**config.mk**
```make
export PLATFORM = asap7
export DESIGN_NAME = reaction_session_ctrl
export DESIGN_NICKNAME = d
export VERILOG_FILES = /design/src/rtl/reaction_pkg.sv /design/src/rtl/reaction_session_lfsr.sv /design/src/rtl/reaction_session_ctrl.sv
export SDC_FILE = /design/constraint.sdc
export NUM_CORES = 1
export LEC_CHECK = 0
export ABC_AREA = 1
export BUFFER_PORTS_ARGS = -buffer_cell BUFx2_ASAP7_75t_R
export CAP_MARGIN = 20
export CORE_ASPECT_RATIO = 1.75
export CORE_MARGIN = 1.2
export CORE_UTILIZATION = 41
export CORNER = TC
export DETAILED_ROUTE_END_ITERATION = 7
export GPL_ROUTABILITY_DRIVEN = 0
export PLACE_DENSITY_LB_ADDON = 0.25
export SLEW_MARGIN = 20
export SYNTH_ARGS = -nofsm -noshare
export SYNTH_HDL_FRONTEND = slang
export SYNTH_SLANG_ARGS = --single-unit
export TNS_END_PERCENT = 20
```
**constraint.sdc**
```tcl
# times in ps, capacitances in fF
create_clock -name clk -period 450 [get_ports clk]
set_input_delay 67.5 -clock clk [delete_from_list [all_inputs] [get_ports clk]]
set_output_delay 67.5 -clock clk [all_outputs]
set_load 3 [all_outputs]
```
**src/rtl/reaction_pkg.sv**
```systemverilog
// reaction_pkg: shared state encoding, LFSR constants and timing defaults for the reaction session.
package reaction_pkg;
  typedef enum logic [2:0] {IDLE, ARM, WAIT_RAND, GO, LOG, COOL, DONE} session_state_t;
  localparam logic [15:0] LFSR_SEED     = 16'hACE1;
  localparam logic [15:0] LFSR_TAPS     = 16'hB400;
  localparam int          DEF_MIN_DELAY = 1000;
  localparam int          DEF_TIMEOUT   = 2000;
  localparam int          DEF_COOL_MS   = 500;
endpackage

```
**src/rtl/reaction_session_lfsr.sv**
```systemverilog
// reaction_lfsr: free-running 16-bit Fibonacci LFSR supplying foreperiod randomness.
module reaction_lfsr
  import reaction_pkg::*;
(
  input  logic       clk,
  input  logic       reset,
  input  logic       en_i,
  output logic [9:0] rnd_o
);
  logic [15:0] lfsr_q;
  always_ff @(posedge clk) begin
    if (!reset) lfsr_q <= LFSR_SEED;
    else if (en_i) lfsr_q <= {lfsr_q[14:0], ^(lfsr_q & LFSR_TAPS)};
  end
  assign rnd_o = lfsr_q[9:0];
endmodule

```
**src/rtl/reaction_session_ctrl.sv**
```systemverilog
// reaction_session_ctrl: multi-round reaction-timer sequencer with random foreperiod, timeout and best/average stats.
module reaction_session_ctrl
  import reaction_pkg::*;
#(
  parameter int ROUNDS    = 4,
  parameter int CNT_W     = 11,
  parameter int MIN_DELAY = DEF_MIN_DELAY,
  parameter int TIMEOUT   = DEF_TIMEOUT,
  parameter int COOL_MS   = DEF_COOL_MS
) (
  input  logic             clk,
  input  logic             reset,
  input  logic             ms_tick,
  input  logic             start,
  input  logic             ss,
  output logic             go,
  output logic             busy,
  output logic             false_start,
  output logic             timeout,
  output logic             result_valid,
  output logic [CNT_W-1:0] result_ms,
  output logic [CNT_W-1:0] best_ms,
  output logic [CNT_W-1:0] avg_ms,
  output logic [2:0]       round_idx,
  output logic             done
);
  localparam int LG    = $clog2(ROUNDS);
  localparam int SUM_W = CNT_W + LG;
  localparam int DLY_W = 16;
  session_state_t   state_q, state_d;
  logic [DLY_W-1:0] delay_q, delay_d, cool_q, cool_d;
  logic [CNT_W-1:0] react_q, react_d, best_q, best_d, result_q, result_d, avg_q, avg_d, res;
  logic [SUM_W-1:0] sum_q, sum_d;
  logic [2:0]       round_q, round_d;
  logic [9:0]       rnd;
  logic             go_q, busy_q, done_q, fs_q, fs_d, to_q, to_d, rv_q, log_en;
  reaction_lfsr u_lfsr (.clk(clk), .reset(reset), .en_i(1'b1), .rnd_o(rnd));
  always_comb begin
    state_d  = state_q;
    delay_d  = delay_q;
    react_d  = react_q;
    cool_d   = cool_q;
    sum_d    = sum_q;
    best_d   = best_q;
    result_d = result_q;
    avg_d    = avg_q;
    round_d  = round_q;
    fs_d     = 1'b0;
    to_d     = 1'b0;
    log_en   = 1'b0;
    res      = '0;
    case (state_q)
      IDLE, DONE: if (start) begin
        state_d = ARM;
        sum_d   = '0;
        best_d  = '1;
        round_d = '0;
      end
      ARM: begin
        delay_d = DLY_W'(MIN_DELAY) + DLY_W'(rnd);
        state_d = WAIT_RAND;
      end
      WAIT_RAND: begin
        delay_d = ms_tick ? delay_q - DLY_W'(1) : delay_q;
        if (ss) begin
          fs_d   = 1'b1;
          log_en = 1'b1;
          res    = CNT_W'(TIMEOUT);
        end else if (ms_tick && delay_q == DLY_W'(1)) begin
          react_d = '0;
          state_d = GO;
        end
      end
      GO: begin
        react_d = ms_tick ? react_q + CNT_W'(1) : react_q;
        if (ss) begin
          log_en = 1'b1;
          res    = react_q;
        end else if (react_q == CNT_W'(TIMEOUT)) begin
          to_d   = 1'b1;
          log_en = 1'b1;
          res    = CNT_W'(TIMEOUT);
        end
      end
      LOG: if (round_q == 3'(ROUNDS - 1)) begin
        state_d = DONE;
        avg_d   = CNT_W'(sum_q >> LG);
      end else begin
        round_d = round_q + 3'd1;
        cool_d  = '0;
        state_d = COOL;
      end
      COOL: if (ms_tick) begin
        cool_d  = cool_q + DLY_W'(1);
        state_d = cool_q == DLY_W'(COOL_MS - 1) ? ARM : COOL;
      end
      default: state_d = IDLE;
    endcase
    if (log_en) begin
      state_d  = LOG;
      result_d = res;
      sum_d    = sum_q + SUM_W'(res);
      best_d   = res < best_q ? res : best_q;
    end
  end
  always_ff @(posedge clk) begin
    if (!reset) begin
      state_q  <= IDLE;
      delay_q  <= '0;
      react_q  <= '0;
      cool_q   <= '0;
      sum_q    <= '0;
      best_q   <= '1;
      result_q <= '0;
      avg_q    <= '0;
      round_q  <= '0;
      go_q     <= 1'b0;
      busy_q   <= 1'b0;
      done_q   <= 1'b0;
      fs_q     <= 1'b0;
      to_q     <= 1'b0;
      rv_q     <= 1'b0;
    end else begin
      state_q  <= state_d;
      delay_q  <= delay_d;
      react_q  <= react_d;
      cool_q   <= cool_d;
      sum_q    <= sum_d;
      best_q   <= best_d;
      result_q <= result_d;
      avg_q    <= avg_d;
      round_q  <= round_d;
      go_q     <= state_d == GO;
      busy_q   <= !(state_d inside {IDLE, DONE});
      done_q   <= state_d == DONE;
      fs_q     <= fs_d;
      to_q     <= to_d;
      rv_q     <= log_en;
    end
  end
  assign go           = go_q;
  assign busy         = busy_q;
  assign done         = done_q;
  assign false_start  = fs_q;
  assign timeout      = to_q;
  assign result_valid = rv_q;
  assign result_ms    = result_q;
  assign best_ms      = best_q;
  assign avg_ms       = avg_q;
  assign round_idx    = round_q;
endmodule

```
==> results of run 1 <==
==> layout make-up <==
type	count	area (µm²)	area share, %
clock buffers	30	5.92	5.13
clock inverters	2	0.146	0.126
inverters	148	6.59	5.71
multi-input cells	555	59.0	51.1
flip-flops and latches	117	34.1	29.6
well taps	152	4.43	3.84
repair buffers	65	5.19	4.50
==> cell usage in the layout (no fill, tap or decap), drive strengths merged, types with 2 or more instances in the layout <==
cell	n
AO32	7
NOR2	81
OR3	19
DFFHQN	117
AND4	5
XNOR2	2
NAND2	116
AO21	39
NOR3	11
OAI21	31
NAND3	25
AOI21	61
BUF	95
AND5	2
OR4	4
XOR2	17
AND2	32
OA21	41
AO22	2
AOI211	2
AND3	34
INV	150
OR2	2
AOI22	3
OA211	16
==> per-stage QoR <==
step,instances,power [µW]
CTS,1068,1060
floorplan,848,622
finish,1069,1060
detailed placement,1036,663
global placement,1036,663
global route,1069,1090
==> worst max-delay path by stage <==
stage / startpoint / endpoint / slack (ps) / depth (start not counted)
3_3_place_gp: ss / sum_q[10] / 9 / 15
6_report: state_q[0] / sum_q[10] / 21 / 14
3_5_place_dp: ss / sum_q[10] / 7 / 15
2_1_floorplan: state_q[0] / best_ms[7] / 55 / 14
4_1_cts: state_q[2] / best_ms[6] / 10 / 13
5_1_grt: state_q[2] / sum_q[10] / 3 / 14
==> cell families after synthesis <==
| logic type | synth area share [%] |
|---|---|
| xor+xnor | 2.98 |
| compound gates | 21.9 |
| buf+inv | 8.83 |
| simple gates | 32.7 |
| fa+ha+maj | 0.200 |
| flops | 33.4 |
==> worst reg2reg max path, stage delays in order (launching register included) <==
cell,delay (ps)
DFFHQNx1,85
NOR2x2,27
NAND2x2,19
BUFx3,41
NOR3x1,33
FAx1,40
INVx1,20
NAND3x1,20
AOI21x1,23
INVx1,17
OAI21x1,16
AOI21x1,25
OAI21x1,17
AND2x2,24
OAI21x1,12
==> registers in the layout, summed over array words and instances (netlist names), 3 cells and up <==
signal         flops
avg_ms            11
best_ms           11
cool_q            16
delay_q           16
react_q           11
result_ms         11
round_idx          3
state_q            3
sum_q             13
u_lfsr.lfsr_q     16
==> layer usage <==
metal  vias to the layer above  GRT usage (%)
M3                         153           19.8
M4                          54           1.71
M1                        2843              -
M2                        3733           13.6
M5                           0           3.05
M6                           0              0
M7                           -              0
==> report_power, final <==
group          switching [µW]  internal [µW]  total, µW
registers                23.6            353        377
logic                     169            108        277
clock network             131            271        402
==> timing repair <==
action                     in CTS  in global routing
setup endpoints to repair       0                 11
resized for setup               0                  0
setup buffers                   0                  1
==> impl_metrics.json, run 1 <==
{
  "status": "finished clean",
  "wl_per_cell_um": 1.96,
  "critPathCaptureType": "flip-flop",
  "wl_m2_um": 682,
  "routed_wl_mm": 2.09,
  "clk_latency_ps": 87,
  "grt_pass1_wl_mm": 3.30,
  "antenna_cells": 0,
  "cts_tree": "built",
  "ir_worst_vdd_mv": 2.17,
  "max_freq_mhz": 2330,
  "post-route-util_pct": 47.4,
  "slowest_stage": "DFFHQNx1",
  "final_cell_area_um2": 115,
  "fin_skew_ps": 7.00,
  "n_fill_cell": 1334,
  "die_area_um2": 334,
  "finalHoldViolations": 0,
  "drtIter0Drc": 88,
  "avgSynthCellArea_um2": 0.121,
  "finalMaxSlewViolations": 0,
  "p_per_area_mw_per_mm2": 9140,
  "synth_seq_cells": 117,
  "synth.largest_area_cell": "DFFHQNx1",
  "synth_area_um2": 102,
  "top_layer_used": "M5",
  "dpl.hpwl_mm": 1.62,
  "yosys_warnings": 1,
  "path_common_cell": "OAI21x1",
  "setup_viol": 0,
  "row_count": 76,
  "yosysSeqAreaShare_pct": 33.4,
  "async_reset_ff_share_pct": 0,
  "gr-total-overflow": 0,
  "timing.rr.start": "state_q[0]",
  "worstHoldEndpoint": "false_start",
  "preCtsSetupSlack_ps": 6.53,
  "synth_most_common_cell": "INVx1",
  "critPathRequiredTime_ps": 521,
  "wl_m4_um": 72,
  "cap_violations": 0,
  "period_share_pct": 95.3,
  "setup_tns_ps": 0,
  "worstPathMaxFanout": 15,
  "path_cells": "NOR2x2 > NAND2x2 > BUFx3 > NOR3x1 > FAx1 > INVx1 > NAND3x1 > AOI21x1 > INVx1 > OAI21x1 > AOI21x1 > OAI21x1 > AND2x2 > OAI21x1",
  "cts_sinks": 117,
  "cts_inserted_buffers": 17,
  "min-delay-start": "ss",
  "grt_max_degree": 32,
  "path_clk_slew_ps": 14,
  "vias": 6783,
  "timing.hold.ws_ps": 7.03,
  "syn_to_final_growth_pct": 13.0,
  "synth_ff_type": "DFFHQNx1",
  "fin_crit_ps": 429,
  "critical_path.max_stage_delay_ps": 85,
  "yosys.area.top_type_share_pct": 33.4,
  "cts_root_buffer": "BUFx4",
  "synth_commonest_cells": "142 x INVx1, 117 x DFFHQNx1, 102 x NAND2x1, 74 x NOR2x1, 61 x AOI21x1",
  "crit_family": "simple AND/OR/NAND/NOR gates",
  "grt_pass1_vias": 6693,
  "cts_hold_buf": 0,
  "worstReg2RegEnd": "sum_q[10]",
  "synth.area.top_cells": "DFFHQNx1 33%, NAND2x1 8.7%, AOI21x1 7.0%",
  "port-buffer-count": 46,
  "path_class": "flip-flop to flip-flop",
  "tightest_slew_ps": 139,
  "cp-start-kind": "flip-flop",
  "first_pass_iters": 3,
  "slew_headroom_pct": 56.7,
  "p_leak_uw": 0.105,
  "layout-drive-gt1-share_pct": 26.1,
  "place_area_um2": 109,
  "route.detailed.drc": 0,
  "nets": 910,
  "grt_usage_pct": 7.96,
  "h-tree-depth": 4,
  "r2r_cells": 14,
  "drtAntennaViolNets": 0,
  "synthesis.instances": 848,
  "cts.path.max_buffers": 2,
  "ys_types": 37,
  "viasPerCell": 6.35,
  "path_buf_inv": 3,
  "wl_m3_mm": 1.27,
  "worstHoldPathType": "input pin to flip-flop",
  "die_h_um": 23.3,
  "top_level_ports": 47,
  "coreArea_um2": 244,
  "die_x_um": 14.3,
  "start_util_pct": 41.9,
  "r2r_slack_ps": 21,
  "rsz0062_at_grt": "no",
  "worstPathArrival_ps": 500,
  "syn-num-nets": 854,
  "setup_slack_ps": 21.3,
  "holdPathStages": 2
}
No activity file was read; power rests on OpenSTA's default activity.
==> run 2, diff against run 1 <==
--- a/config.mk
+++ b/config.mk
@@ -12,11 +12,14 @@
 export CORE_MARGIN = 1.2
 export CORE_UTILIZATION = 41
 export CORNER = TC
+export CTS_BUF_LIST = BUFx4_ASAP7_75t_R
 export DETAILED_ROUTE_END_ITERATION = 7
 export GPL_ROUTABILITY_DRIVEN = 0
 export PLACE_DENSITY_LB_ADDON = 0.25
 export SLEW_MARGIN = 20
 export SYNTH_ARGS = -nofsm -noshare
 export SYNTH_HDL_FRONTEND = slang
+export SYNTH_HIERARCHICAL = 1
+export SYNTH_MINIMUM_KEEP_SIZE = 0
 export SYNTH_SLANG_ARGS = --single-unit
 export TNS_END_PERCENT = 20
==> constraint.sdc (replaced) <==
# times in ps, capacitances in fF
create_clock -name clk -period 450 [get_ports clk]
set_input_delay 45 -clock clk [delete_from_list [all_inputs] [get_ports clk]]
set_output_delay 45 -clock clk [all_outputs]
set_load 3 [all_outputs]
==> run 2 against run 1 <==
Critical path depth unchanged. Flip-flop and latch count unchanged. Sequential power about the same. Clock power decreased by 48%. Die area decreased by 0.90%. Final cell count decreased by 0.75%. Sequential share of layout area increased by 1.6 points. Combinational power increased by 3%. Final area decreased by 5.2%. Count of clock-buffer cells in the layout decreased by 6. Worst setup slack improved by 3.7 ps. Total power decreased by 18%. Largest power group is now sequential cells.
==> impl_metrics.json, run 2 <==
{
  "status": "finished clean",
  "slew_headroom_pct": 48.0,
  "yosys.area.top_type_share_pct": 33.7,
  "layout-drive-gt1-share_pct": 26.7,
  "die_x_um": 14.3,
  "r2r_slack_ps": 25,
  "path_class": "flip-flop to flip-flop",
  "setup_viol": 0,
  "cap_violations": 0,
  "route.detailed.drc": 0,
  "synth_area_um2": 101,
  "regArea_um2": 34.1,
  "setup_tns_ps": 0,
  "p_leak_uw": 0.0990,
  "final_cell_mix": "146 x INVx1, 117 x DFFHQNx1, 91 x NAND2x1, 75 x NOR2x1, 59 x OA21x2",
  "synth_commonest_cells": "146 x INVx1, 117 x DFFHQNx1, 91 x NAND2x1, 75 x NOR2x1, 59 x OA21x2",
  "syn_to_final_growth_pct": 8.23,
  "worstPathMaxFanout": 12,
  "rsz0062_at_grt": "no",
  "worstHoldPathType": "input pin to flip-flop",
  "max_freq_mhz": 2350,
  "min-delay-start": "reset",
  "use_m4_pct": 1.41,
  "die_h_um": 23.2,
  "yosysSeqAreaShare_pct": 33.7,
  "worstReg2RegEnd": "sum_q[12]",
  "grt_max_degree": 52,
  "place_area_um2": 107,
  "cts_hold_buf": 0,
  "h-tree-depth": 4,
  "finalHoldViolations": 0,
  "use_m3_pct": 18.3,
  "vias": 6768,
  "cts.repair.resized": 0,
  "top_level_ports": 47,
  "synth_most_common_cell": "INVx1",
  "fin_crit_ps": 425,
  "cts_setup_buffers": 0,
  "row_count": 76,
  "start_util_pct": 41.7,
  "grt_pass1_wl_mm": 3.10,
  "dpl.hpwl_mm": 1.50,
  "cts_sinks": 117,
  "critPathRequiredTime_ps": 511,
  "grt_usage_pct": 7.30,
  "critPathCaptureType": "flip-flop",
  "wl_per_cell_um": 1.81,
  "synth_ff_type": "DFFHQNx1",
  "r2r_cells": 14,
  "cts_inserted_buffers": 17,
  "finalMaxSlewViolations": 0,
  "viasPerCell": 6.38,
  "cts_root_buffer": "BUFx4",
  "drtAntennaViolNets": 0,
  "async_reset_ff_share_pct": 0,
  "grt_pass1_vias": 6658,
  "worstPathArrival_ps": 486,
  "gr-total-overflow": 0,
  "p_per_area_mw_per_mm2": 7930,
  "final_cell_area_um2": 109,
  "syn-num-nets": 865,
  "ys_types": 42,
  "synth.area.top_cells": "DFFHQNx1 34%, NAND2x1 7.9%, NOR2x1 6.5%",
  "period_share_pct": 94.4,
  "n_fill_cell": 1364,
  "worstHoldEndpoint": "delay_q[5]",
  "clk_latency_ps": 75,
  "use_m2_pct": 12.4,
  "cts_tree": "built",
  "holdPathStages": 2,
  "fin_skew_ps": 4.87,
  "busiest_layer": "M3",
  "routed_wl_mm": 1.92,
  "cp-start-kind": "flip-flop",
  "port-buffer-count": 46,
  "multi_input_area_um2": 56.3,
  "synth.largest_area_cell": "DFFHQNx1",
  "antenna_cells": 0,
  "reg_top3": "cool_q (16), delay_q (16), u_lfsr/lfsr_q (16)",
  "final_common_cell": "INVx1",
  "drtIter0Drc": 111,
  "nets": 902,
  "yosys_warnings": 33,
  "avgSynthCellArea_um2": 0.118,
  "synth_seq_cells": 117,
  "timing.rr.start": "state_q[1]",
  "die_area_um2": 331,
  "synthesis.instances": 859,
  "first_pass_iters": 2,
  "ir_worst_vdd_mv": 1.99,
  "cts.path.max_buffers": 2,
  "tightest_slew_ps": 166,
  "coreArea_um2": 243,
  "path_clk_slew_ps": 20
}
==> run 2: cell types whose count changed in the layout (fill, tap and decap cells not counted), moves of 8 or more <==
| cell | before | now |
|---|---|---|
| BUFx4 | 1 | 24 |
| BUFx10 | 22 | 0 |
| OA21x2 | 41 | 59 |
| AOI21x1 | 61 | 44 |
| NAND3x1 | 24 | 9 |
| NAND2x2 | 14 | 2 |
| NAND2x1 | 102 | 91 |
| OAI21x1 | 31 | 40 |
| OR3x1 | 19 | 10 |
| AND3x1 | 34 | 42 |
==> run 2: worst max path at each step <==
| stage | startpoint | end | slack [ps] | depth (start not counted) |
|---|---|---|---|---|
| 6_report | state_q[1] | sum_q[12] | 25 | 14 |
| 5_1_grt | state_q[1] | sum_q[12] | 5 | 14 |
| 4_1_cts | state_q[1] | sum_q[12] | 25 | 14 |
| 3_5_place_dp | state_q[1] | sum_q[12] | 23 | 14 |
| 3_3_place_gp | state_q[1] | sum_q[12] | 26 | 14 |
| 2_1_floorplan | state_q[0] | sum_q[12] | 33 | 16 |
==> run 2: kinds of logic (layout without fill, tap and decap cells) <==
| logic type | Yosys count | after routing | synth area share (%) |
|---|---|---|---|
| AND/OR/NAND/NOR | 306 | 306 | 29.0 |
| AO/OA/AOI/OAI | 226 | 226 | 24.4 |
| buffers and inverters | 195 | 245 | 10.5 |
| flip-flops | 117 | 117 | 33.7 |
| XOR/XNOR | 13 | 13 | 2.06 |
| adder cells (fa/ha/maj) | 1 | 1 | 0.202 |
| other | 1 | 1 | 0.0432 |
==> run 2: area by class of cell <==
type,count,share of cell area (%)
multi-input combinational,546,51.5
sequential,117,31.2
inverter,150,6.09
timing repair buffer,63,4.53
tap,152,4.05
clock buffer,24,2.24
clock inverter,8,0.426
tie,1,0.0400
==> run 2: critical path, stage by stage (launching register included) <==
cell and delay (ps):
DFFHQNx1 77, INVx4 18, NAND2x2 19, NOR2x2 15
BUFx3 34, AND3x1 44, NAND2x1 23, NAND2x1 25
INVx1 26, NAND3x2 29, AOI21x1 26, AOI21x1 19
NOR2x1 16, AND2x2 26, NOR2x2 10
==> run 2: where the power goes <==
| part | internal [µW] | total (µW) | switching, µW | leakage, µW |
|---|---|---|---|---|
| Combinational | 111 | 284 | 172 | 0.0700 |
| Clock | 98.4 | 210 | 112 | 0.00327 |
| Sequential | 353 | 374 | 21.4 | 0.0257 |
==> run 2: per-stage QoR <==
step	hold slack, ps	power, µW	worst slack (ps)	instances	utilization (%)
6_report	17.0	868	25.0	1061	45.1
2_1_floorplan	51.4	635	33.2	859	-
3_3_place_gp	53.0	671	26.4	1029	43.9
5_1_grt	11.5	899	4.97	1061	45.1
3_5_place_dp	53.4	671	23.3	1029	43.9
4_1_cts	12.1	874	25.5	1061	45.1
==> run 2: layer usage <==
metal / up-vias / wire, µm
M1: 2849 / -
M5: 0 / 55
M2: 3721 / 671
M7: - / 0
M6: 0 / 0
M3: 161 / 1140
M4: 37 / 54
==> run 3, diff against run 2 <==
--- a/config.mk
+++ b/config.mk
@@ -10,7 +10,7 @@
 export CAP_MARGIN = 20
 export CORE_ASPECT_RATIO = 1.75
 export CORE_MARGIN = 1.2
-export CORE_UTILIZATION = 41
+export CORE_UTILIZATION = 50
 export CORNER = TC
 export CTS_BUF_LIST = BUFx4_ASAP7_75t_R
 export DETAILED_ROUTE_END_ITERATION = 7
==> run 3 against run 2 <==
Clock skew increased by 0.44 ps. Wire length decreased by 4.2%. Worst setup slack improved by 3.5 ps. First-iteration DRC count increased by 3.6%. Fmax increased by 0.82%. Flip-flop and latch count unchanged. Die area decreased by 16%. Global-route usage increased by 0.93 points. Total power decreased by 0.73%. Critical path depth increased by 1. Largest cell class unchanged. Sequential power about the same. Critical path type unchanged.
==> impl_metrics.json, run 3 (synthesis gave the netlist of run 2 again) <==
{
  "status": "finished clean",
  "max_freq_mhz": 2370,
  "setup_tns_ps": 0,
  "period_share_pct": 93.7,
  "grt_pass1_vias": 6584,
  "cap_violations": 0,
  "coreArea_um2": 199,
  "vias": 6790,
  "row_count": 69,
  "route.detailed.drc": 0,
  "final_common_cell": "INVx1",
  "finalMaxSlewViolations": 0,
  "worstPathMaxFanout": 38,
  "gr-total-overflow": 0,
  "port-buffer-count": 46,
  "drtAntennaViolNets": 0,
  "cts_hold_buf": 0,
  "syn_to_final_growth_pct": 7.97,
  "tightest_slew_ps": 134,
  "top_level_ports": 47,
  "wl_m3_mm": 1.11,
  "critPathCaptureType": "flip-flop",
  "path_class": "flip-flop to flip-flop",
  "top_layer_used": "M5",
  "drtIter0Drc": 115,
  "wl_per_cell_um": 1.76,
  "dp.cells": 1017,
  "routed_wl_mm": 1.84,
  "fin_skew_ps": 5.31,
  "cp-start-kind": "flip-flop",
  "setup_viol": 0,
  "grt_max_degree": 66,
  "die_h_um": 21.2,
  "first_pass_iters": 4,
  "wl_m4_um": 73,
  "rsz0062_at_grt": "no",
  "cts_inserted_buffers": 17,
  "cts.repair.resized": 0,
  "p_per_area_mw_per_mm2": 7890,
  "viasPerCell": 6.47,
  "critPathRequiredTime_ps": 509,
  "worstHoldPathType": "input pin to flip-flop",
  "ir_worst_vdd_mv": 3.22,
  "fin_cells": 1049,
  "clk_latency_ps": 76,
  "cts.path.max_buffers": 2,
  "n_fill_cell": 1159,
  "grt_pass1_wl_mm": 3.02,
  "die_x_um": 13.2,
  "final_cell_mix": "146 x INVx1, 117 x DFFHQNx1, 91 x NAND2x1, 75 x NOR2x1, 59 x OA21x2",
  "dpl.hpwl_mm": 1.42,
  "cts_setup_buffers": 0,
  "reg_top3": "cool_q (16), delay_q (16), u_lfsr/lfsr_q (16)",
  "antenna_cells": 0,
  "p_leak_uw": 0.0993,
  "slew_headroom_pct": 58.1,
  "path_clk_slew_ps": 22,
  "wl_m2_um": 614,
  "start_util_pct": 50.8,
  "worstPathArrival_ps": 481,
  "fin_crit_ps": 422,
  "nets": 904,
  "grt_usage_pct": 8.23,
  "cts_tree": "built",
  "die_area_um2": 279,
  "h-tree-depth": 4,
  "cts_sinks": 117,
  "cts_root_buffer": "BUFx4",
  "finalHoldViolations": 0,
  "layout-drive-gt1-share_pct": 26.9
}
## run 3: cell count changes in the layout (fill, tap and decap cells not counted), sizes merged
cell	before	now
INV	158	165
BUF	87	82
## run 3: area by class of cell
cell class	count	area [µm²]	share of cell area (%)
clock buffer	17	1.74	1.59
clock inverter	15	1.09	1.00
inverter	150	6.66	6.10
multi-input combinational	546	56.3	51.6
sequential	117	34.1	31.2
tap	138	4.02	3.68
tie	1	0.0437	0.0401
timing repair buffer	65	5.19	4.75
## run 3: worst paths after layout
check	start	to	slack (ps)	cells past startpoint
hold / removal	start	done	20	4
hold reg to reg	avg_ms[10]	avg_ms[10]	54	1
setup / recovery	state_q[1]	best_ms[1]	28	15
setup reg to reg	state_q[1]	best_ms[1]	28	15
## run 3: critical path, cell delays in order (launching register included)
cell and delay [ps]:
DFFHQNx1 59, BUFx3 28, INVx4 10, NAND2x2 20, NOR2x2 26, NAND2x1 22
OAI21x1 13, BUFx10 33, AOI21x1 29, NOR3x1 21, AOI21x1 17, OAI21x1 13
AOI21x1 17, BUFx3 41, NOR3x1 22, OAI21x1 15
## run 3: per-stage QoR
| stage | worst slack, ps | hold slack, ps | utilization [%] | power (µW) | cell area, µm² |
|---|---|---|---|---|---|
| after floorplan | 33.2 | 51.4 | - | 635 | 101 |
| after global placement | 34.4 | 53.9 | 53.4 | 670 | 106 |
| after detailed placement | 30.3 | 55.2 | 53.4 | 671 | 106 |
| after CTS | 29.6 | 16.5 | 54.8 | 867 | 109 |
| after global routing | 11.3 | 15.1 | 54.8 | 892 | 109 |
| final | 28.5 | 20.4 | 54.8 | 862 | 109 |
## run 3: report_power, final
group,leakage (µW),internal [µW],switching (µW)
Sequential,0.0257,352,20.1
Clock,0.00318,79.1,125
Combinational,0.0704,112,172
## run 3: metal layers
| metal | up-vias | GRT usage [%] |
|---|---|---|
| M6 | 0 | 0 |
| M3 | 172 | 20.4 |
| M7 | - | 0 |
| M1 | 2853 | - |
| M2 | 3723 | 14.1 |
| M4 | 42 | 2.14 |
| M5 | 0 | 2.36 |
